$ cat src/rtl/seq_divider_pkg.sv
// Shared types and width constants for the sequential restoring divider.
package seq_divider_pkg;

  localparam int N_DEF = 4;

  // Bits needed to count the 2N quotient steps down to zero.
  function automatic int cnt_width(input int n);
    return (n < 2) ? 1 : $clog2(2 * n);
  endfunction

  localparam int XW_DEF = 2 * N_DEF;
  localparam int PW_DEF = N_DEF + 1;
  localparam int CW_DEF = cnt_width(N_DEF);

  typedef enum logic [1:0] {
    ST_IDLE = 2'd0,
    ST_CALC = 2'd1,
    ST_DONE = 2'd2
  } state_t;

endpackage

$ cat src/rtl/seq_divider_if.sv
// Operand/result handshake bundle between a requester (master) and the divider (slave).
interface seq_divider_if
  import seq_divider_pkg::*;
#(
  parameter int N = N_DEF
);
  // Both channels use valid/ready: a transfer happens on the rising edge where
  // valid and ready are both high; valid and its payload must hold until then.
  logic             in_valid;
  logic             in_ready;
  logic [2*N-1:0]   x;
  logic [N-1:0]     y;
  logic             out_valid;
  logic             out_ready;
  logic [2*N-1:0]   q;
  logic [N-1:0]     r;
  logic             dz;

  modport master (
    output in_valid, x, y, out_ready,
    input  in_ready, out_valid, q, r, dz
  );

  modport slave (
    input  in_valid, x, y, out_ready,
    output in_ready, out_valid, q, r, dz
  );

endinterface

$ cat src/rtl/seq_divider_div_step.sv
// One restoring-division step: shift in the next dividend bit, trial-subtract y, keep or restore.
module div_step
  import seq_divider_pkg::*;
#(
  parameter int N = N_DEF
) (
  input  logic [N:0]   i_pr,
  input  logic         i_msb,
  input  logic [N-1:0] i_y,
  output logic [N:0]   o_pr,
  output logic         o_qbit
);

  logic [N:0] w_trial;
  logic [N:0] w_diff;
  logic       w_unused_pr_msb;

  // The held remainder is always below 2^N, so its top bit never feeds the shift.
  assign w_unused_pr_msb = i_pr[N];

  assign w_trial = {i_pr[N-1:0], i_msb};
  assign w_diff  = w_trial - {1'b0, i_y};
  assign o_qbit  = (w_trial >= {1'b0, i_y});
  assign o_pr    = o_qbit ? w_diff : w_trial;

endmodule

$ cat src/rtl/seq_divider.sv
// Multi-cycle unsigned restoring divider: 2N-bit dividend / N-bit divisor, one quotient bit per cycle.
// Optional macro DIV_ZERO_FAST_EN: a zero divisor skips CALC and completes on the accept edge.
module seq_divider
  import seq_divider_pkg::*;
#(
  parameter int N = N_DEF
) (
  input  logic         clk,
  input  logic         rst,
  seq_divider_if.slave bus,
  output state_t       o_dbg_state
);

  localparam int XW = 2 * N;
  localparam int CW = cnt_width(N);

  state_t        r_state;
  state_t        w_state_nxt;
  logic [XW-1:0] r_sh;
  logic [N-1:0]  r_y;
  logic [N:0]    r_pr;
  logic [CW-1:0] r_cnt;
  logic [XW-1:0] r_q;
  logic [N-1:0]  r_r;
  logic          r_dz;

  logic          w_accept;
  logic          w_last;
  logic          w_qbit;
  logic [N:0]    w_pr_nxt;
  logic [XW-1:0] w_sh_nxt;

  assign w_accept = bus.in_valid && (r_state == ST_IDLE);
  assign w_last   = (r_cnt == '0);
  // Quotient bits enter at the LSB as dividend bits leave at the MSB.
  assign w_sh_nxt = {r_sh[XW-2:0], w_qbit};

  div_step #(.N(N)) u_step (
    .i_pr   (r_pr),
    .i_msb  (r_sh[XW-1]),
    .i_y    (r_y),
    .o_pr   (w_pr_nxt),
    .o_qbit (w_qbit)
  );

  always_ff @(posedge clk) begin
    if (rst) begin
      r_state <= ST_IDLE;
    end else begin
      r_state <= w_state_nxt;
    end
  end

  always_comb begin
    w_state_nxt = r_state;
    case (r_state)
      ST_IDLE: begin
        if (w_accept) begin
`ifdef DIV_ZERO_FAST_EN
          w_state_nxt = (bus.y == '0) ? ST_DONE : ST_CALC;
`else
          w_state_nxt = ST_CALC;
`endif
        end
      end
      ST_CALC: begin
        if (w_last) w_state_nxt = ST_DONE;
      end
      ST_DONE: begin
        if (bus.out_ready) w_state_nxt = ST_IDLE;
      end
      default: w_state_nxt = ST_IDLE;
    endcase
  end

  always_ff @(posedge clk) begin
    if (rst) begin
      r_sh  <= '0;
      r_y   <= '0;
      r_pr  <= '0;
      r_cnt <= '0;
      r_q   <= '0;
      r_r   <= '0;
      r_dz  <= 1'b0;
    end else begin
      case (r_state)
        ST_IDLE: begin
          if (w_accept) begin
            r_sh  <= bus.x;
            r_y   <= bus.y;
            r_pr  <= '0;
            r_cnt <= CW'(XW - 1);
`ifdef DIV_ZERO_FAST_EN
            if (bus.y == '0) begin
              r_q  <= '1;
              r_r  <= bus.x[N-1:0];
              r_dz <= 1'b1;
            end
`endif
          end
        end
        ST_CALC: begin
          r_pr  <= w_pr_nxt;
          r_sh  <= w_sh_nxt;
          r_cnt <= r_cnt - CW'(1);
          // Final step: publish the result from this step's values, not the stale registers.
          if (w_last) begin
            r_q  <= w_sh_nxt;
            r_r  <= w_pr_nxt[N-1:0];
            r_dz <= (r_y == '0);
          end
        end
        default: ;
      endcase
    end
  end

  assign bus.in_ready  = (r_state == ST_IDLE);
  assign bus.out_valid = (r_state == ST_DONE);
  assign bus.q         = r_q;
  assign bus.r         = r_r;
  assign bus.dz        = r_dz;
  assign o_dbg_state   = r_state;

endmodule

$ cat src/flat_wrapper.sv
// flat-port wrapper written by rule: the top's interface ports become plain ports
module seq_divider_flat import seq_divider_pkg::*;
#(
  parameter int N = N_DEF
)
  (clk, rst, o_dbg_state, bus_in_valid, bus_x, bus_y, bus_out_ready, bus_in_ready, bus_out_valid, bus_q, bus_r, bus_dz);
  seq_divider_if #(.N(N)) bus_i ();
  input  logic clk;
  input  logic rst;
  output state_t o_dbg_state;
  input wire logic [$bits(bus_i.in_valid)-1:0] bus_in_valid;
  input wire logic [$bits(bus_i.x)-1:0] bus_x;
  input wire logic [$bits(bus_i.y)-1:0] bus_y;
  input wire logic [$bits(bus_i.out_ready)-1:0] bus_out_ready;
  output wire logic [$bits(bus_i.in_ready)-1:0] bus_in_ready;
  output wire logic [$bits(bus_i.out_valid)-1:0] bus_out_valid;
  output wire logic [$bits(bus_i.q)-1:0] bus_q;
  output wire logic [$bits(bus_i.r)-1:0] bus_r;
  output wire logic [$bits(bus_i.dz)-1:0] bus_dz;
  assign bus_i.in_valid = bus_in_valid;
  assign bus_i.x = bus_x;
  assign bus_i.y = bus_y;
  assign bus_i.out_ready = bus_out_ready;
  assign bus_in_ready = bus_i.in_ready;
  assign bus_out_valid = bus_i.out_valid;
  assign bus_q = bus_i.q;
  assign bus_r = bus_i.r;
  assign bus_dz = bus_i.dz;
  seq_divider #(.N(N)) u_core (.clk(clk), .rst(rst), .bus(bus_i), .o_dbg_state(o_dbg_state));
endmodule
$ cat config.mk
export PLATFORM = asap7
export DESIGN_NAME = seq_divider_flat
export DESIGN_NICKNAME = d
export VERILOG_FILES = /design/src/rtl/seq_divider_pkg.sv /design/src/rtl/seq_divider_if.sv /design/src/rtl/seq_divider_div_step.sv /design/src/rtl/seq_divider.sv /design/src/flat_wrapper.sv
export SDC_FILE = /design/constraint.sdc
export NUM_CORES = 1
export LEC_CHECK = 0
export BUFFER_PORTS_ARGS = -buffer_cell BUFx2_ASAP7_75t_R
export CORE_ASPECT_RATIO = 1.75
export CORE_MARGIN = 2.5
export CORE_UTILIZATION = 34
export CORNER = BC
export CTS_BUF_LIST = BUFx8_ASAP7_75t_R
export DETAILED_ROUTE_END_ITERATION = 7
export PLACE_DENSITY = 0.61
export SYNTH_ARGS = -nofsm -noshare
export SYNTH_HDL_FRONTEND = slang
export SYNTH_SLANG_ARGS = --single-unit
$ cat constraint.sdc
# times in ps, capacitances in fF
create_clock -name clk -period 300 [get_ports clk]
set_clock_uncertainty 10 [all_clocks]
set_input_delay 15 -clock clk [delete_from_list [all_inputs] [get_ports clk]]
set_output_delay 15 -clock clk [all_outputs]
set_load 5 [all_outputs]
==> results.cfg, run 1 <==
[worst_setup_path]
cp-startpoint = u_core.r_cnt[0]
crit_buf_inv = 0
worstSetupPathType = reg -> reg
worst_setup_path_start_kind = flop
crit_required_ps = 317
end_kind = flop
critPathMaxFanout = 21
crit_slowest_cell = DFFHQNx1
critPathTopFamily = simple AND/OR/NAND/NOR gates
r2r-start = u_core.r_cnt[0]
cp_cell_sequence = AND3x4, AND3x2, AND5x1, AO21x1, AND2x2
worst_path_largest_cell_delay_ps = 53
arrival_ps = 226

[floorplanning]
io_pins = 33
core_area_um2 = 71.73
start_util_pct = 35.43
die_x_um = 11.54
dieArea_um2 = 189.6
die_h_um = 16.44
rows = 41

[power]
p_seq_share_pct = 43.5
netSwitchingFraction_pct = 31.40
clkPwrFrac_pct = 27.1
ir_drop_mv = 4.187
power_density_nw_per_um2 = 16560
intPower_uw = 351.0
p_leak_uw = 0.01869
p_total_uw = 511.7
pwr-share-comb_pct = 29.4
power.switching_uw = 160.7

[cts]
post-cts-setup-buffer-count = 0
cts-root-buf = BUFx8
cts_tree = built
htree_levels = 2
cts_buffers = 5
path_clk_slew_ps = 11
clock_path_buffers = 2
cts_sinks = 34
cts_resized = 0
insertion_delay_ps = 35
cts-hold-fix-buffers = 9

[run]
max-cap-violations = 0

[detailed_routing]
wl_per_cell_um = 1.668
dr_wl_m4_um = 45
drtAntennaViolNets = 0
drt_wl_total_um = 522
dr.pass1.iters = 3
remaining_drc_errors = 0
wl_m2_um = 183
dr_total_vias = 1721
avgViaCountPerCell = 5.498
wl_m3_um = 261
first_iter_violations = 43

[grt]
m4_usage_pct = 1.674
grtUsagem3_pct = 7.129
grt-busiest-layer = M3
grt_pass1_vias = 1690
m2_usage_pct = 6.196
grt_first_pass_wirelength_um = 838
grt_max_degree = 26
overflow = 0
grt_usage_pct = 3.478

[logic_synthesis]
ys_seq_area_share_pct = 39.01
synth-async-reset-ratio_pct = 0
ys.flop_type = DFFHQNx1
postSynthAreaPerCell_um2 = 0.1338
synth_seq_cells = 34
synth.distinct_cells = 40
syn_nets = 207
postSynthCellCount = 190
syn_area_um2 = 25.41
yosys_warnings = 1

[placed_design]
dp_hpwl_um = 402.3
gp_congestion = 0.5110
io_buffer_count = 32

[worst_hold_path]
hold_class = in -> reg
min_from = bus_x[6]

[layout]
antennaDiodeCount = 0
area_growth_pct = 21.63
layout-drive-gt1-share_pct = 43.72
fillCellCount = 374
final_util_pct = 43.09
layout.nets = 247

[outcome]
status = finished clean

[sta]
setup_tns_ps = 0
worst_slew_pin_slew_ps = 108.1
fmax_mhz = 4785
hold_violations = 0
max_slew_margin_pct = 66.23
period_minus_slack_ps = 209.0
maxSlewViolCount = 0
post-route-period-util_pct = 69.66
finalSetupViolations = 0
rsz0062_at_grt = false
## power groups by stage
| stage | clock, µW | combinational, µW | sequential [µW] |
|---|---|---|---|
| 6_report | 138 | 151 | 223 |
| 5_1_grt | 146 | 159 | 224 |
| 4_1_cts | 142 | 152 | 223 |
| 3_5_place_dp | 0 | 149 | 228 |
| 3_3_place_gp | 0 | 149 | 228 |
| 2_1_floorplan | 0 | 132 | 224 |
## final cells by class
class                           instances  area [µm²]  share of cell area (%)
Tap cell                               82       2.391                   7.736
Inverter                               29       1.414                   4.575
Clock inverter                          3      0.1604                  0.5189
Clock buffer                            5      0.8748                   2.830
Timing Repair Buffer                   41       2.989                   9.670
Multi-Input combinational cell        119       13.17                   42.59
Sequential cell                        34       9.914                   32.08
## per-layer routing
metal,up-vias,share of wire (%)
M7,-,0
M6,0,0
M5,0,6.1
M4,21,8.6
M3,59,50
M2,907,35
M1,734,-
## registers in the layout (all words and copies together), names as in the netlist
name                flops
u_core.bus.dz           1
u_core.r_sh             8
u_core.r_cnt            3
u_core.r_y              4
u_core.bus.q            8
u_core.o_dbg_state      2
u_core.r_pr             4
u_core.bus.r            4
## synthesized netlist by cell type (3+ instances only)
cell	count	area, µm²
OA21x2	4	0.4082
OA211x2	25	2.916
OR3x1	3	0.2624
AND3x1	4	0.3499
AO21x1	9	0.7873
OAI21x1	3	0.3499
AND2x2	4	0.3499
INVx1	25	1.094
BUFx2	5	0.3645
OR3x4	3	0.3937
DFFHQNx1	34	9.914
AOI211x1	6	1.050
NAND2x1	29	2.537
## through the flow
stage	cell area (µm²)	worst slack, ps	instances	hold slack [ps]
floorplan	25.41	104.9	190	12.83
global placement	29.22	87.06	296	24.81
detailed placement	29.22	86.54	296	24.92
CTS	30.91	90.24	313	0.1625
global route	30.91	85.28	313	0.7721
finish	30.91	91.01	313	1.041
## final timing paths
kind / to / slack [ps] / cells after the start
worst max-delay path: u_core.bus.dz / 91 / 5
worst min-delay path: u_core.r_sh[6] / 1 / 4
worst max register to register: u_core.bus.dz / 91 / 5
worst min register to register: u_core.r_sh[2] / 34 / 1
## kinds of logic after synthesis
group / after synthesis / share of synthesized area [%]
and+or+nand+nor: 59 / 22.78
AOI/OAI and AO/OA: 56 / 26.28
buffers and inverters: 37 / 9.180
adders and majority gates: 1 / 0.8032
xor gates and xnor gates: 3 / 1.951
DFF: 34 / 39.01
## placed cells by master, fill, tap and decap left out, drive strengths merged, types with 2 or more instances in the layout
master / count
NAND2: 31
AO32: 2
AO21: 10
OAI21: 3
AND4: 3
BUF: 46
XNOR2: 3
AND3: 6
AO221: 2
OA211: 25
INV: 32
DFFHQN: 34
AND5: 2
AOI211: 6
AOI21: 2
AND2: 5
OR3: 7
NOR2: 2
OR2: 2
OA21: 4
## worst min-delay path: cells and delay by family
family,cells,cell delay (ps)
AO/OA/AOI/OAI,2,24
buffers and inverters,1,11
AND/OR/NAND/NOR,1,7
Power figures use the tool's default switching activity.
==> run 2: changes to the inputs <==
PLACE_DENSITY = 0.63   (was 0.61)
clock period = 190 ps   (was 300 ps; I/O delays follow)
==> run 2 against run 1 <==
  * Wire length grew 8.4%
  * Count of clock-buffer cells in the layout grew 1
  * Die area is the same
  * Hold slack gained 0.24 ps
  * Critical path depth grew 3
  * Sequential power grew 55%
  * Final area grew 8.7%
  * Non-clock buffer count grew 31
  * Via count grew 10%
  * First-iteration DRC count grew 44%
  * Critical endpoint is now u_core.bus.r[2]
==> results.cfg, run 2 (same netlist as run 1, synthesis figures left out) <==
[detailed_routing]
top_layer_used = M5
wl_m2_um = 195
dr.pass1.iters = 3
wl_per_cell_um = 1.645
dr_wl_m4_um = 39
wl_m3_um = 297
drt_wl_total_um = 566
first_iter_violations = 62
drtAntennaViolNets = 0
dr_total_vias = 1898
remaining_drc_errors = 0
avgViaCountPerCell = 5.517

[power]
p_seq_share_pct = 39.9
power.switching_uw = 263.7
clkPwrFrac_pct = 28.1
p_leak_uw = 0.02119
netSwitchingFraction_pct = 30.53
pwr-share-comb_pct = 32.1
power_density_nw_per_um2 = 25710
ir_drop_mv = 5.050
intPower_uw = 600.1

[layout]
antennaDiodeCount = 0
instances_no_fill = 344
layout.nets = 278
area_growth_pct = 32.24
fillCellCount = 419
final_cell_mix = 51 x BUFx2, 33 x DFFHQNx1, 29 x NAND2x1, 26 x INVx1, 25 x OA211x2
final_common_cell = BUFx2
layout-drive-gt1-share_pct = 51.15

[grt]
grt_first_pass_wirelength_um = 906
overflow = 0
grt_pass1_vias = 1917
grt_max_degree = 17
grt_usage_pct = 3.754

[sta]
fmax_mhz = 5521
maxSlewViolCount = 0
worst_slew_pin_slew_ps = 73.29
max_slew_margin_pct = 77.10
hold_violations = 0
finalSetupViolations = 0
holdWs_ps = 1.283
post-route-period-util_pct = 95.33
period_minus_slack_ps = 181.1
rsz0062_at_grt = false

[cts]
cts-root-buf = BUFx8
htree_levels = 2
cts_buffers = 5
cts_tree = built
clock_path_buffers = 2
cts_sinks = 34
insertion_delay_ps = 36
path_clk_slew_ps = 11

[worst_setup_path]
r2r-end = u_core.bus.r[2]
critPathMaxFanout = 2
reg2regPathDepth = 8
r2r-start = u_core.r_y[0]
end_kind = flop
cp-endpoint = u_core.bus.r[2]
crit_required_ps = 207
worstSetupPathType = reg -> reg
cp-startpoint = u_core.r_y[0]
arrival_ps = 198
worst_setup_path_start_kind = flop
r2r_setup_slack_ps = 9

[floorplanning]
core_area_um2 = 71.73
dieArea_um2 = 189.6
io_pins = 33
start_util_pct = 35.43
die_h_um = 16.44
die_x_um = 11.54
rows = 41

[outcome]
status = finished clean

[run]
max-cap-violations = 0

[worst_hold_path]
hold_class = in -> reg

[placed_design]
gp_congestion = 0.5238
io_buffer_count = 32
dpl.cell_count = 317
dp_hpwl_um = 452.1
run 2: changes by cell type in the layout (fill, tap and decap cells not counted):
cell and change:
BUFx2 +10, BUFx3 +21, BUFx8 +1, DFFHQNx1 -1, DFFHQNx2 +1, INVx1 -1, INVx2 +1, INVx3 -1
run 2: power by group through the flow:
stage	sequential (µW)	clock (µW)	combinational (µW)
after floorplan	354	0	208
after global placement	352	0	268
after detailed placement	352	0	269
after CTS	345	246	279
after global routing	347	253	290
final	345	242	277
run 2: area by class of cell:
type / count / area (µm²) / share of cell area, %
flip-flops and latches: 34 / 9.929 / 29.54
clock inverters: 2 / 0.1021 / 0.3037
clock buffers: 6 / 1.050 / 3.124
repair buffers: 72 / 5.555 / 16.53
multi-input cells: 119 / 13.17 / 39.18
inverters: 29 / 1.414 / 4.208
well taps: 82 / 2.391 / 7.115
run 2: worst min path at each step:
| stage | slack [ps] | endpoint | cells past startpoint | start |
|---|---|---|---|---|
| finish | 1 | u_core.r_cnt[2] | 4 | rst |
| global route | 2 | u_core.r_cnt[2] | 4 | rst |
| CTS | 1 | u_core.r_cnt[2] | 4 | rst |
| detailed placement | 16 | u_core.r_pr[2] | 2 | rst |
| global placement | 16 | u_core.r_pr[2] | 2 | rst |
| floorplan | 7 | u_core.o_dbg_state[1] | 2 | bus_out_ready |
run 2: repair_timing:
action / 4_1_cts / 5_1_grt
hold buffers: 19 / 0
hold endpoints to repair: 13 / 0
setup endpoints to repair: 0 / 1
resized for setup: 0 / 1
setup buffers: 0 / 0
run 2: per-layer routing:
layer	vias up	track usage, %
M2	1022	6.515
M1	794	-
M6	0	0
M4	23	1.506
M5	0	2.150
M7	-	0
M3	59	8.102
run 2: metrics by stage:
step | utilization, % | cell area, µm² | total power, µW | TNS (ps) | setup WS, ps
finish | 46.85 | 33.61 | 863.9 | 0 | 8.874
global route | 46.85 | 33.61 | 890.0 | 0 | 2.261
CTS | 46.83 | 33.59 | 869.7 | 0 | 4.054
detailed placement | 43.29 | 31.06 | 621.3 | 0 | 5.545
global placement | 43.29 | 31.06 | 620.5 | 0 | 7.355
floorplan | - | 25.41 | 561.2 | -8.374 | -4.611
run 2: critical path: stages, from the launching register on:
cell      delay [ps]
DFFHQNx1          38
INVx1             12
NAND2x1           10
FAx1              19
XNOR2x2           29
XNOR2x2           21
NAND2x1            6
AO21x1            19
OAI21x1           10
